## config.mk

```make
export PLATFORM = ihp-sg13g2
export DESIGN_NAME = reg_dump_streamer_flat
export DESIGN_NICKNAME = d
export VERILOG_FILES = /design/src/rtl/reg_dump_streamer_pkg.sv /design/src/rtl/reg_dump_streamer_if.sv /design/src/rtl/reg_dump_streamer.sv /design/src/flat_wrapper.sv
export SDC_FILE = /design/constraint.sdc
export NUM_CORES = 1
export LEC_CHECK = 0
export ABC_AREA = 0
export BUFFER_PORTS_ARGS = -buffer_cell sg13g2_buf_2
export CORE_UTILIZATION = 50
export CTS_CLUSTER_SIZE = 4
export DETAILED_ROUTE_END_ITERATION = 6
export PLACE_DENSITY = 0.85
export SLEW_MARGIN = 10
export SYNTH_ARGS = -nofsm -noshare
export SYNTH_HDL_FRONTEND = slang
export SYNTH_SLANG_ARGS = --single-unit
```

## constraint.sdc

```tcl
create_clock -name clk -period 1.4 [get_ports clk]
set_input_delay 0.21 -clock clk [delete_from_list [all_inputs] [get_ports clk]]
set_output_delay 0.21 -clock clk [all_outputs]
set_load 0.02 [all_outputs]
```

## src/rtl/reg_dump_streamer_pkg.sv

```systemverilog
// Shared types and constants for the register-dump streamer: beat layout, FSM encoding,
// and the helper that builds a register beat.
package reg_dump_streamer_pkg;

  localparam int unsigned NUM_REGS = 32;
  localparam int unsigned DATA_W   = 32;
  localparam int unsigned ADDR_W   = 5;
  localparam int unsigned TAG_W    = ADDR_W + 1;
  localparam int unsigned CNT_W    = 16;

  localparam logic [TAG_W-1:0] TAG_PC = 6'h20;

  typedef enum logic [1:0] {
    StIdle,
    StHdr,
    StRegs
  } state_e;

  typedef struct packed {
    logic [TAG_W-1:0]  tag;
    logic              last;
    logic [DATA_W-1:0] data;
  } beat_t;

  // Register beats carry their index as the tag; only the highest index closes a frame.
  function automatic beat_t reg_beat(logic [ADDR_W-1:0] idx, logic [DATA_W-1:0] data);
    beat_t b;
    b.tag  = {1'b0, idx};
    b.last = (idx == ADDR_W'(NUM_REGS - 1));
    b.data = data;
    return b;
  endfunction

endpackage

```

## src/rtl/reg_dump_streamer_if.sv

```systemverilog
// Valid/ready beat stream between the dump streamer and its consumer.
interface reg_dump_streamer_if;
  import reg_dump_streamer_pkg::*;

  logic              out_valid;
  logic              out_ready;
  logic [DATA_W-1:0] out_data;
  logic [TAG_W-1:0]  out_tag;
  logic              out_last;

  modport master (
    output out_valid,
    output out_data,
    output out_tag,
    output out_last,
    input  out_ready
  );

  modport slave (
    input  out_valid,
    input  out_data,
    input  out_tag,
    input  out_last,
    output out_ready
  );

endinterface

```

## src/rtl/reg_dump_streamer.sv

```systemverilog
// Snapshots the PC on request, then streams one beat per register read through a spare
// combinational RF port. Single output register, one beat per clock while ready is high.
module reg_dump_streamer
  import reg_dump_streamer_pkg::*;
#(
  parameter int unsigned FrameCntW = CNT_W
) (
  input  logic                 clk,
  input  logic                 rst_n,
  input  logic                 dump_req,
  input  logic [DATA_W-1:0]    pc_in,
  output logic [ADDR_W-1:0]    rf_raddr,
  input  logic [DATA_W-1:0]    rf_rdata,
  reg_dump_streamer_if.master  out,
  output logic                 busy,
  output logic                 dump_drop,
  output logic [FrameCntW-1:0] frame_cnt
);

  state_e               state_q, state_d;
  logic [ADDR_W-1:0]    idx_q, idx_d;
  beat_t                beat_q, beat_d;
  logic                 valid_q, valid_d;
  logic                 drop_q, drop_d;
  logic [FrameCntW-1:0] cnt_q, cnt_d;

  logic              accept;
  logic [ADDR_W-1:0] idx_next;

  assign accept   = valid_q & out.out_ready;
  assign idx_next = idx_q + ADDR_W'(1);

  always_comb begin
    state_d = state_q;
    idx_d   = idx_q;
    beat_d  = beat_q;
    valid_d = valid_q;
    cnt_d   = cnt_q;
    drop_d  = dump_req && (state_q != StIdle);

    unique case (state_q)
      StIdle: begin
        if (dump_req) begin
          state_d     = StHdr;
          valid_d     = 1'b1;
          idx_d       = '0;
          beat_d.tag  = TAG_PC;
          beat_d.last = 1'b0;
          beat_d.data = pc_in;
        end
      end
      StHdr: begin
        if (accept) begin
          state_d = StRegs;
          idx_d   = '0;
          beat_d  = reg_beat('0, rf_rdata);
        end
      end
      StRegs: begin
        if (accept) begin
          if (beat_q.last) begin
            state_d = StIdle;
            valid_d = 1'b0;
            cnt_d   = cnt_q + FrameCntW'(1);
          end else begin
            idx_d  = idx_next;
            beat_d = reg_beat(idx_next, rf_rdata);
          end
        end
      end
      default: state_d = StIdle;
    endcase
  end

  // Address the register that the next accept will load.
  always_comb begin
    rf_raddr = '0;
    if (state_q == StRegs) begin
      rf_raddr = idx_next;
    end
  end

  always_ff @(posedge clk or negedge rst_n) begin
    if (!rst_n) begin
      state_q <= StIdle;
      idx_q   <= '0;
      beat_q  <= '0;
      valid_q <= 1'b0;
      drop_q  <= 1'b0;
      cnt_q   <= '0;
    end else begin
      state_q <= state_d;
      idx_q   <= idx_d;
      beat_q  <= beat_d;
      valid_q <= valid_d;
      drop_q  <= drop_d;
      cnt_q   <= cnt_d;
    end
  end

  assign out.out_valid = valid_q;
  assign out.out_data  = beat_q.data;
  assign out.out_tag   = beat_q.tag;
  assign out.out_last  = beat_q.last;
  assign busy          = (state_q != StIdle);
  assign dump_drop     = drop_q;
  assign frame_cnt     = cnt_q;

  a_last_tag: assert property (@(posedge clk) disable iff (!rst_n)
    beat_q.last |-> beat_q.tag == TAG_W'(NUM_REGS - 1));

  a_stall_hold: assert property (@(posedge clk) disable iff (!rst_n)
    valid_q && !out.out_ready |=> valid_q && $stable(beat_q));

endmodule
```

## src/flat_wrapper.sv

```systemverilog
// flat-port wrapper written by rule: the top's interface ports become plain ports
module reg_dump_streamer_flat import reg_dump_streamer_pkg::*;
#(
  parameter int unsigned FrameCntW = CNT_W
)
  (clk, rst_n, dump_req, pc_in, rf_raddr, rf_rdata, busy, dump_drop, frame_cnt, out_out_valid, out_out_data, out_out_tag, out_out_last, out_out_ready);
  reg_dump_streamer_if out_i ();
  input  logic clk;
  input  logic rst_n;
  input  logic dump_req;
  input  logic [DATA_W-1:0] pc_in;
  output logic [ADDR_W-1:0] rf_raddr;
  input  logic [DATA_W-1:0] rf_rdata;
  output logic busy;
  output logic dump_drop;
  output logic [FrameCntW-1:0] frame_cnt;
  output wire logic [$bits(out_i.out_valid)-1:0] out_out_valid;
  output wire logic [$bits(out_i.out_data)-1:0] out_out_data;
  output wire logic [$bits(out_i.out_tag)-1:0] out_out_tag;
  output wire logic [$bits(out_i.out_last)-1:0] out_out_last;
  input wire logic [$bits(out_i.out_ready)-1:0] out_out_ready;
  assign out_out_valid = out_i.out_valid;
  assign out_out_data = out_i.out_data;
  assign out_out_tag = out_i.out_tag;
  assign out_out_last = out_i.out_last;
  assign out_i.out_ready = out_out_ready;
  reg_dump_streamer #(.FrameCntW(FrameCntW)) u_core (.clk(clk), .rst_n(rst_n), .dump_req(dump_req), .pc_in(pc_in), .rf_raddr(rf_raddr), .rf_rdata(rf_rdata), .out(out_i), .busy(busy), .dump_drop(dump_drop), .frame_cnt(frame_cnt));
endmodule
```

; ---- Word-level counts from Yosys, hierarchy flattened
; Index checks and enable logic that the tools add are counted.
[word_totals]
ff_bits = 64
in_bits = 68
elab_cells = 49
[classes]
n_addsub = 2
eq_ne = 8
muxes = 20
bitwise = 1
reduce_logical = 10
[op_table]
columns = cell, n
row1 = 2-to-1 mux 39 bit, 4
row2 = one-hot mux 39 bit (3 select lines), 1
row3 = 2-to-1 mux 5 bit, 5
row4 = "adder 16 x 1 -> 16 bit, second input constant", 1
row5 = one-hot mux 5 bit (3 select lines), 1
row6 = AND reduction 4 bit, 3
row7 = 2-to-1 mux 2 bit, 4
row8 = "inequality test 2 x 1 -> 1 bit, second input constant", 3
row9 = one-hot mux 2 bit (3 select lines), 1
row10 = "adder 5 x 1 -> 5 bit, second input constant", 1
row11 = "== test 5 bit, second input constant", 1
row12 = AND reduction 5 bit, 1
row13 = "inequality test 2 bit, second input constant", 2
row14 = nonzero test 2 bit, 2
row15 = 2-to-1 mux 1 bit, 3
row16 = AND reduction 3 bit, 1
row17 = nonzero test 3 bit, 1
row18 = "== test 2 x 1 -> 1 bit, second input constant", 1
row19 = "== test 2 bit, second input constant", 1
row20 = zero test 2 bit, 1
row21 = one-hot mux 1 bit (2 select lines), 1
row22 = bitwise AND 1 bit, 1
row23 = logical AND 1 bit, 1

; ---- Longest topological paths before layout
; Gate-level depths: netlist of the first run.
[logic_depth]
ltp_word = 5
mapped_depth = 6
mapped_depth_nobuf = 4

; ---- Worst setup path after synthesis of the first run
; Ideal clock, no wire load.
[synth_timing]
kind = flip-flop to flip-flop
from = reg u_core.beat_q (netlist bit u_core.out.out_last)
to = reg u_core.cnt_q[10] (netlist: u_core.frame_cnt[10])
setup_ns = 0.125
t_arrival_ns = 0.991
required_time_ns = 1.275
setup_slack_ns = 0.284
stages_incl_launch_ff = 6
path_buffers = 1
synth_period_minus_slack_ns = 1.116
path_cell_list = dfrbpq_1 -> nand3_1 -> nor4_2 -> buf_8 -> nand4_1 -> xnor2_1
[synth_between]
elab_chain_len = 1
[synth_rtl]
columns = item, line
row1 = "start, declared", reg_dump_streamer.sv:22  ; beat_t beat_q, beat_d;
row2 = "start signal, assigned", reg_dump_streamer.sv:94  ; beat_q <= beat_d;
row3 = AND reduction 3 bit (no source line), -
row4 = "end signal, assigned", reg_dump_streamer.sv:97  ; cnt_q <= cnt_d;
row5 = "end, declared", reg_dump_streamer.sv:25  ; logic [FrameCntW-1:0] cnt_q, cnt_d;
; Every way passes these cells.
; A chain may end at the register's enable or synchronous reset.

; ---- Worst setup path after layout of the first run
[layout_timing]
from = reg u_core.idx_q[0]
to = out rf_raddr[4]
[layout_between]
elab_chain_len = 2
[layout_rtl]
columns = item, line
row1 = "start, declared", reg_dump_streamer.sv:21  ; logic [ADDR_W-1:0] idx_q, idx_d;
row2 = "start signal, assigned", reg_dump_streamer.sv:93  ; idx_q <= idx_d;
row3 = adder 5 x 1 -> 5 bit, reg_dump_streamer.sv:31  ; assign idx_next = idx_q + ADDR_W'(1);
row4 = 2-to-1 mux 5 bit, reg_dump_streamer.sv:78  ; if (state_q == StRegs) begin
row5 = "end, declared", flat_wrapper.sv:12  ; output logic [ADDR_W-1:0] rf_raddr;
; Every way passes these cells.

==> run summary, run 1 <==
• finished, violations left — outcome
• max-fanout violations — violations in the final reports
• 0 — number of max-capacitance violations reported
• 231 ps — actual slew at the worst max-slew pin
• 31.8% — relative area change from synthesis to final layout
• 0.0883 — GRT Total Usage
• 975 mW/mm^2 — total power divided by cell area
• 0.520 — Initial Util
• 1110 ps — data arrival time at the worst-slack endpoint
• buf_4 — root buffer selected by CTS
• primary output — kind of end point of the critical path
• u_core.idx_q[0] — first element of the critical path
• dump_req — worst hold path startpoint
• 4 — H-tree lvl count
• 131 — number of placed I/O pins
• 0.0199 mm^2 — Total Die Area
• 0 — tap cells
• 0 — total count of max-transition violations in the final report
• 0 ps — Fin Setup TNS
• 7.53 ps — clock tree skew after final layout
• 562 — nets
• 7340 um — Routed Metal2 length
• 0.327 — fraction of layout cells with a size suffix above 1
• 0 — final hold violation count
• 5.82 — Vias per Instance
• 17 — TritonCTS Buffers
• 119 — 1st-iter DRT viols
• 12800 um — wirelength, routed
• 0.940 — share of the clock period used by the worst path
• 26.1 um — average routed wire per standard cell
• 0 — total setup violations reported at the end of the flow
• 0.00609 — GR Metal4 Demand/Resource
• 2949 — vias in the first global route
• 0.521 — Placer Congestion
• 8770 uV — maximum ir drop on the vdd rail
• 17.7 um^2 — average footprint of a synthesized cell
• 0.237 — global routing Metal2 resource utilization
• 30 ps — post-CTS clock slew at the launch and capture registers of the worst setup and hold paths
• 58.0 ps — Hold WS
• 2861 — DR vias
• 19500 um — first-pass GRT wire length
• 0.908 — Max transition margin
• compound AO/OA/AOI/OAI gates — combinational family with the most area after synthesis
• 1190 ps — required time of the worst setup path
• buf_2 — most common cell after layout, fill and taps aside
• 0.147 — post-synthesis simple-gate area fraction
• done — CTS tree
• input port to flip-flop — type of the most critical hold path
• 1 — pins over their fanout limit
• 441 um — total Metal4 wirelength after detailed routing
• 263 nW — Pleak
• 0.00561 mm^2 — area of the mapped netlist
• 0.00314 mm^2 — sequential standard cell area
• 141 um — die height
• 17 — maximum number of pins on one net before global-route repair
• 384 — Mapped Nets
• no — setup repair after global routing missed its margin
• 10400 um — half-perimeter wire length of the detailed placement result
• 27 — number of unique standard cell types used by synthesis
• 5060 um — routed length on Metal3
• 4 — number of detailed-routing iterations run before antenna repair
• 0 — number of antenna violations at the first check in global routing
• 0.0108 mm^2 — Std-Cell Core Area
• 141 um — Die Span X
• 0 — antenna-violating nets left
• flip-flop to primary output — CP Class
• 1 — YS warnings
• buf_2 (133), dfrbpq_1 (62), buf_1 (39), inv_1 (36), and2_1 (36) — most frequent cells in the layout
• 0 — leftover overflow at the end of global routing
• 0.0259 — multiplexer fraction of the synthesized cell area
• 0.00209 mm^2 — area taken by multi-input logic gates
• 0.147 — post-synthesis compound-gate area fraction
• 525 — filler cell count in the final layout
• 330 ps — worst skew pair latency
• 0.559 — sequential fraction of the synthesis area
• 64 — # clock sinks
• 64 — FF+latch count, synth
• 2 — Max clock buf depth
• Metal2 — most heavily used metal layer in global routing
• 27 — number of standard-cell rows in the floorplan
• 0.760 GHz — top achievable clock speed
• 0 — final routed DRC violation total
• 8 — top fanout value on the critical path
• u_core.state_q[0] — reg2reg start
• 0.125 — Metal3 Resource Use GR
• flip-flop — critical path launch point type
• 1320 ps — minimum clock period
• 130 — port buffer count
• 0.0518 — xor/xnor share of the synthesized area
• 316 — Synth Instances
• 0 — Inserted Diodes
-- worst max-delay path: stages (launching register included) --
cell	delay (ps)
dfrbpq_2	230
nand4_1	190
xnor2_1	150
nor2_2	80
buf_2	120
-- routing by layer --
layer   vias up  part of all wire
Metal1     1481                 -
Metal2     1310              0.57
Metal3       70              0.39
Metal4        0             0.034
Metal5        -                 0
-- logic make-up after synthesis --
logic type	count (synthesis)
simple gates	89
mux	8
xor+xnor	20
flops	64
compound gates	82
buf+inv	53
-- sequential cells by signal (all words and copies together), names as in the netlist --
register,cells
u_core.out.out_data,32
u_core.frame_cnt,16
u_core.out.out_tag,6
u_core.idx_q,5
u_core.state_q,2
u_core.dump_drop,1
u_core.out.out_last,1
u_core.out.out_valid,1
-- report_power, final --
| group | total [mW] | internal, mW | switching [mW] |
|---|---|---|---|
| Combinational | 2.31 | 0.967 | 1.34 |
| Sequential | 3.55 | 3.32 | 0.235 |
| Clock | 1.34 | 0.859 | 0.480 |
-- area by class of cell --
type,count,area share
Sequential cell,64,0.425
Multi-Input combinational cell,199,0.283
Timing Repair Buffer,176,0.213
Clock buffer,17,0.0530
Inverter,36,0.0265
-- what timing repair did --
action                     in CTS  in global routing
resized for setup               0                  4
hold buffers                    0                  0
setup endpoints to repair       0                  3
setup buffers                   0                  1
hold endpoints to repair        0                  0
-- synthesized netlist by cell type, drive strengths merged --
library cell | count | area (um^2)
inv | 36 | 196
nand2b | 4 | 41.7
o21ai | 34 | 308
nor2b | 4 | 36.3
nor4 | 2 | 32.7
and3 | 2 | 25.4
a21oi | 8 | 72.6
nor2 | 12 | 87.1
or2 | 1 | 9.07
xnor2 | 17 | 247
mux2 | 8 | 145
nor3 | 2 | 25.4
a21o | 5 | 63.5
nand2 | 10 | 72.6
xor2 | 3 | 43.5
a22oi | 35 | 380
nand4 | 9 | 98.0
and4 | 1 | 14.5
nand3 | 6 | 54.4
dfrbpq | 64 | 3140
buf | 17 | 191
and2 | 36 | 327
-- per-stage QoR --
stage	utilization	instance area, um^2	std cells	power [mW]	setup WS, ps
2_1_floorplan	-	5610	316	4.93	284
3_3_place_gp	0.648	6980	474	5.78	201
3_5_place_dp	0.648	6980	474	5.86	134
4_1_cts	0.684	7380	491	7.21	1.06
5_1_grt	0.686	7390	492	7.54	1.89
6_report	0.686	7390	492	7.20	84.1
-- final timing paths --
kind                                           endpoint  slack (ps)  cells past startpoint
worst max-delay path                        rf_raddr[4]          80                      4
worst min-delay path                   u_core.dump_drop          60                      2
worst max register to register  u_core.out.out_data[11]         120                      6
worst min register to register     u_core.frame_cnt[10]         290                      1
max in group asynchronous             u_core.state_q[1]         880                      3
min in group asynchronous       u_core.out.out_data[31]          70                      1
Power figures use the tool's default switching activity.
==> run 2, diff against run 1 <==
--- a/config.mk
+++ b/config.mk
@@ -10,6 +10,7 @@
 export CORE_UTILIZATION = 50
 export CTS_CLUSTER_SIZE = 4
 export DETAILED_ROUTE_END_ITERATION = 6
+export MAX_ROUTING_LAYER = Metal4
 export PLACE_DENSITY = 0.85
 export SLEW_MARGIN = 10
 export SYNTH_ARGS = -nofsm -noshare
==> run summary, run 2 (synthesis gave the netlist of run 1 again) <==
• 0.910 — Max transition margin, was 0.908
• 4 — H-tree lvl count, unchanged
• 0 — final routed DRC violation total, unchanged
• simple AND/OR/NAND/NOR gates — cell family with most CP delay, unchanged
• 150 ps — reg-to-reg slack, setup, was 120 ps
• 1 — pins over their fanout limit, unchanged
• 0 — number of max-capacitance violations reported, unchanged
• 141 um — Die Span X, unchanged
• 6.99 ps — clock tree skew after final layout, was 7.53 ps
• 12800 um — wirelength, routed, about the same
• 440 um — total Metal4 wirelength after detailed routing, was 441 um
• 130 — port buffer count, unchanged
• 19500 um — first-pass GRT wire length, about the same
• 263 nW — Pleak, unchanged
• 0.327 — fraction of layout cells with a size suffix above 1, unchanged
• 0 — leftover overflow at the end of global routing, unchanged
• 7310 um — Routed Metal2 length, was 7340 um
• 131 — number of placed I/O pins, unchanged
• 2846 — DR vias, was 2861
• dfrbpq_2 — slowest library cell on the worst path, unchanged
• 0.0108 mm^2 — Std-Cell Core Area, unchanged
• 974 mW/mm^2 — total power divided by cell area, was 975 mW/mm^2
• 8750 uV — maximum ir drop on the vdd rail, was 8770 uV
• buf_2 (133), dfrbpq_1 (62), buf_1 (39), inv_1 (36), and2_1 (36) — most frequent cells in the layout, unchanged
• 0 — final hold violation count, unchanged
• 2 — Max clock buf depth, unchanged
• 1100 ps — data arrival time at the worst-slack endpoint, was 1110 ps
• 562 — nets, unchanged
• 0 — antenna-violating nets left, unchanged
• 525 — filler cell count in the final layout, unchanged
• 0 — tap cells, unchanged
• 27 — number of standard-cell rows in the floorplan, unchanged
• 1 — Critical path buffers and inverters, unchanged
• 226 ps — actual slew at the worst max-slew pin, was 231 ps
• 0 — total count of max-transition violations in the final report, unchanged
• 0.00314 mm^2 — sequential standard cell area, unchanged
• 0.00209 mm^2 — area taken by multi-input logic gates, unchanged
• 26.0 um — average routed wire per standard cell, was 26.1 um
• input port to flip-flop — type of the most critical hold path, unchanged
• max-fanout violations — violations in the final reports, unchanged
• primary output — kind of end point of the critical path, unchanged
• 148 — 1st-iter DRT viols, was 119
• 0.761 GHz — top achievable clock speed, was 0.760 GHz
• no — setup repair after global routing missed its margin, unchanged
• flip-flop — critical path launch point type, unchanged
• flip-flop to primary output — CP Class, unchanged
• done — CTS tree, unchanged
• buf_4 — root buffer selected by CTS, unchanged
• finished, violations left — outcome, unchanged
• 0 — number of antenna violations at the first check in global routing, unchanged
• buf_2 — most common cell after layout, fill and taps aside, unchanged
• 0.123 — GRT Total Usage, was 0.0883
• 8 — top fanout value on the critical path, unchanged
• 32 — Largest register FFs, unchanged
• 0 — total setup violations reported at the end of the flow, unchanged
• 10400 um — half-perimeter wire length of the detailed placement result, unchanged
• 6 — number of detailed-routing iterations run before antenna repair, was 4
• 0.653 — Placer Congestion, was 0.521
• 0.938 — share of the clock period used by the worst path, was 0.940
• nand4_1 > xnor2_1 > nor2_2 > buf_2 — cells traversed along the worst timing path, unchanged
• 2971 — vias in the first global route, was 2949
• 17 — maximum number of pins on one net before global-route repair, unchanged
• 0 ps — Fin Setup TNS, unchanged
• 230 ps — Critical Path Max Stage Delay, about the same
• 30 ps — post-CTS clock slew at the launch and capture registers of the worst setup and hold paths, about the same
• 31.8% — relative area change from synthesis to final layout, unchanged
• 5050 um — routed length on Metal3, was 5060 um
• 0.0199 mm^2 — Total Die Area, unchanged
• 1310 ps — minimum clock period, was 1320 ps
• 64 — # clock sinks, unchanged
• 17 — TritonCTS Buffers, unchanged
• 141 um — die height, unchanged
• 0.520 — Initial Util, unchanged
• 5.78 — Vias per Instance, was 5.82
• 1190 ps — required time of the worst setup path, about the same
• 330 ps — worst skew pair latency, about the same
• 60.9 ps — Hold WS, was 58.0 ps
• 0 — Inserted Diodes, unchanged
-- run 2: final cells by class --
type	instances	share of cell area
Sequential cell	64	0.425
Timing Repair Buffer	176	0.213
Clock buffer	17	0.0530
Multi-Input combinational cell	199	0.283
Inverter	36	0.0265
-- run 2: final timing paths --
kind | startpoint | end | depth (start not counted)
max in group asynchronous | rst_n | u_core.state_q[1] | 3
min | dump_req | u_core.dump_drop | 2
max | u_core.idx_q[0] | rf_raddr[4] | 4
min reg2reg | u_core.frame_cnt[15] | u_core.frame_cnt[15] | 1
max reg2reg | u_core.state_q[1] | u_core.out.out_data[21] | 6
min in group asynchronous | rst_n | u_core.out.out_data[31] | 1
-- run 2: repair_timing --
item / in CTS / in global routing
setup buffers: 0 / 1
resized for setup: 0 / 4
hold buffers: 0 / 0
setup endpoints to repair: 0 / 3
-- run 2: layer usage --
metal	up-vias	track usage	share of wire
Metal5	-	-	0
Metal4	0	0.00609	0.034
Metal3	64	0.125	0.39
Metal2	1299	0.237	0.57
Metal1	1483	-	-
-- run 2: report_power, final --
group	total, mW	switching (mW)	internal, mW
combinational	2.31	1.34	0.967
sequential	3.55	0.233	3.32
clock	1.33	0.476	0.859
-- run 2: stage by stage --
| stage | util | area, um^2 | worst slack [ps] | instances | total power [mW] |
|---|---|---|---|---|---|
| final | 0.686 | 7390 | 86.4 | 492 | 7.20 |
| after floorplan | - | 5610 | 284 | 316 | 4.93 |
| after global routing | 0.686 | 7390 | 2.76 | 492 | 7.54 |
| after CTS | 0.684 | 7380 | 1.06 | 491 | 7.21 |
| after global placement | 0.648 | 6980 | 201 | 474 | 5.78 |
| after detailed placement | 0.648 | 6980 | 134 | 474 | 5.86 |
==> run 3, diff against run 2 <==
--- a/config.mk
+++ b/config.mk
@@ -7,11 +7,13 @@
 export LEC_CHECK = 0
 export ABC_AREA = 0
 export BUFFER_PORTS_ARGS = -buffer_cell sg13g2_buf_2
-export CORE_UTILIZATION = 50
-export CTS_CLUSTER_SIZE = 4
+export CORE_UTILIZATION = 51
+export CTS_BUF_LIST = sg13g2_buf_4
+export CTS_CLUSTER_SIZE = 8
 export DETAILED_ROUTE_END_ITERATION = 6
+export GPL_ROUTABILITY_DRIVEN = 0
 export MAX_ROUTING_LAYER = Metal4
-export PLACE_DENSITY = 0.85
+export PLACE_DENSITY = 0.86
 export SLEW_MARGIN = 10
 export SYNTH_ARGS = -nofsm -noshare
 export SYNTH_HDL_FRONTEND = slang
==> run summary, run 3 (synthesis gave the netlist of run 1 again) <==
• 925 mW/mm^2 — total power divided by cell area, was 974 mW/mm^2
• flip-flop to flip-flop — CP Class, was flip-flop to primary output
• 140 um — die height, was 141 um
• 0 — number of antenna violations at the first check in global routing, unchanged
• 0 — final hold violation count, unchanged
• 0.295 — sw frac, was 0.285
• 17 — maximum number of pins on one net before global-route repair, unchanged
• 131 — number of placed I/O pins, unchanged
• 0.125 — clock network fraction of design power, was 0.185
• 0.0196 mm^2 — Total Die Area, was 0.0199 mm^2
• 130 — port buffer count, unchanged
• 4.71 mW — P_int, was 5.15 mW
• 259 nW — Pleak, was 263 nW
• input port to flip-flop — type of the most critical hold path, unchanged
• u_core.out.out_tag[1] — capture point of the worst reg-to-reg path, was u_core.out.out_data[21]
• 5 — logic depth of the worst register-to-register path, was 6
• 528 — filler cell count in the final layout, was 525
• 4 — H-tree lvl count, unchanged
• 0 ps — Fin Setup TNS, unchanged
• finished, violations left — outcome, unchanged
• 13000 um — wirelength, routed, was 12800 um
• 1270 ps — minimum clock period, was 1310 ps
• 0.0106 mm^2 — Std-Cell Core Area, was 0.0108 mm^2
• 140 um — Die Span X, was 141 um
• buf_4 — root buffer selected by CTS, unchanged
• buf_2 (137), dfrbpq_1 (63), inv_1 (36), and2_1 (36), a22oi_1 (35) — most frequent cells in the layout, was buf_2 (133), dfrbpq_1 (62), buf_1 (39), inv_1 (36), and2_1 (36)
• 10700 um — half-perimeter wire length of the detailed placement result, was 10400 um
• dfrbpq_1 — slowest library cell on the worst path, was dfrbpq_2
• 0 — tap cells, unchanged
• 559 — nets, was 562
• 1.97 mW — switching power, was 2.05 mW
• 3.88 ps — clock tree skew after final layout, was 6.99 ps
• 26.6 um — average routed wire per standard cell, was 26.0 um
• 6.68 mW — Final Power, was 7.20 mW
• 0.908 — share of the clock period used by the worst path, was 0.938
• 11600 uV — maximum ir drop on the vdd rail, was 8750 uV
• no — setup repair after global routing missed its margin, unchanged
• 0.903 — Max transition margin, was 0.910
• flip-flop — kind of end point of the critical path, was primary output
• 192 — 1st-iter DRT viols, was 148
• 0 — post-CTS setup buffer count, unchanged
• 1430 ps — data arrival time at the worst-slack endpoint, was 1100 ps
• 0 — antenna-violating nets left, unchanged
• 0 — number of gates resized after CTS, unchanged
• 106 ps — Hold WS, was 60.9 ps
• 17 — TritonCTS Buffers, unchanged
• 2854 — DR vias, was 2846
• 19800 um — first-pass GRT wire length, was 19500 um
• 5.84 — Vias per Instance, was 5.78
• 0 — number of max-capacitance violations reported, unchanged
• 2915 — vias in the first global route, was 2971
• u_core.state_q[0] — reg2reg start, was u_core.state_q[1]
• 130 ps — reg-to-reg slack, setup, was 150 ps
• buf_2 — most common cell after layout, fill and taps aside, unchanged
• 0 — final routed DRC violation total, unchanged
• 64 — # clock sinks, unchanged
• 1 — pins over their fanout limit, unchanged
• dump_req — worst hold path startpoint, unchanged
• nand3_1 > a21oi_1 > or2_1 > buf_2 > mux2_1 — cells traversed along the worst timing path, was nand4_1 > xnor2_1 > nor2_2 > buf_2
• 0 — count of hold buffers inserted by post-cts repair, unchanged
• 0.527 — Initial Util, was 0.520
• flip-flop — critical path launch point type, unchanged
• 0 — total count of max-transition violations in the final report, unchanged
• 4 — number of detailed-routing iterations run before antenna repair, was 6
• 40 ps — post-CTS clock slew at the launch and capture registers of the worst setup and hold paths, was 30 ps
• 28.9% — relative area change from synthesis to final layout, was 31.8%
• done — CTS tree, unchanged
• 1560 ps — required time of the worst setup path, was 1190 ps
• 250 ps — Critical Path Max Stage Delay, was 230 ps
• 0.787 GHz — top achievable clock speed, was 0.761 GHz
• 2 — Max clock buf depth, unchanged
• 8 — top fanout value on the critical path, unchanged
• 0.335 — fraction of layout cells with a size suffix above 1, was 0.327
• 2 — cell count of the worst hold path, unchanged
• 0 — total setup violations reported at the end of the flow, unchanged
• 0 — Inserted Diodes, unchanged
• 0 — leftover overflow at the end of global routing, unchanged
• 0.127 — GRT Total Usage, was 0.123
• 32 — Largest register FFs, unchanged
• max-fanout violations — violations in the final reports, unchanged
• 0.531 — Sequential Power Share, was 0.494
• 27 — number of standard-cell rows in the floorplan, unchanged
• 242 ps — actual slew at the worst max-slew pin, was 226 ps
• u_core.dump_drop — hold path endpoint, unchanged
• 0.344 — combinational share of power, was 0.321
• 280 ps — worst skew pair latency, was 330 ps
[run 3: changes by cell type in the layout (fill, tap and decap cells not counted), sizes merged]
| cell | before | now |
|---|---|---|
| buf | 193 | 190 |
[run 3: layer usage]
metal	routed length, um	up-vias	GRT usage	part of all wire
Metal5	0	-	-	0
Metal4	514	0	0	0.039
Metal3	5050	96	0.124	0.39
Metal2	7460	1279	0.257	0.57
Metal1	-	1479	-	-
[run 3: metrics by stage]
stage / cells / setup WS [ps] / area [um^2] / util
2_1_floorplan: 316 / 284 / 5610 / -
3_5_place_dp: 472 / 112 / 6970 / 0.656
4_1_cts: 489 / 17.6 / 7220 / 0.679
6_report: 489 / 129 / 7230 / 0.680
3_3_place_gp: 472 / 175 / 6970 / 0.656
5_1_grt: 489 / 21.6 / 7230 / 0.680
[run 3: power groups by stage]
stage	Sequential, mW	Combinational [mW]	Clock, mW
global placement	3.55	2.22	0
detailed placement	3.57	2.29	0
floorplan	3.81	1.11	0
finish	3.55	2.30	0.834
CTS	3.55	2.30	0.851
global route	3.60	2.50	0.931
[run 3: worst max path at each step]
stage / to / slack (ps) / start
after detailed placement: u_core.out.out_tag[4] / 110 / out_out_ready
after CTS: rf_raddr[4] / 20 / u_core.idx_q[0]
final: u_core.out.out_tag[1] / 130 / u_core.state_q[0]
after global placement: u_core.out.out_tag[1] / 180 / out_out_ready
after global routing: rf_raddr[4] / 20 / u_core.idx_q[1]
after floorplan: u_core.frame_cnt[10] / 280 / u_core.out.out_last
[run 3: layout make-up]
cell class / count / area, um^2 / area share
Timing Repair Buffer: 173 / 1560 / 0.216
Clock buffer: 17 / 247 / 0.0341
Multi-Input combinational cell: 199 / 2090 / 0.289
Sequential cell: 64 / 3140 / 0.434
Inverter: 36 / 196 / 0.0271
[run 3: worst max-delay path: cells and delay by family (launching register included)]
family | cells | cell delay, ps
simple gates | 2 | 390
flops | 1 | 250
buf+inv | 1 | 180
compound gates | 1 | 170
mux | 1 | 170
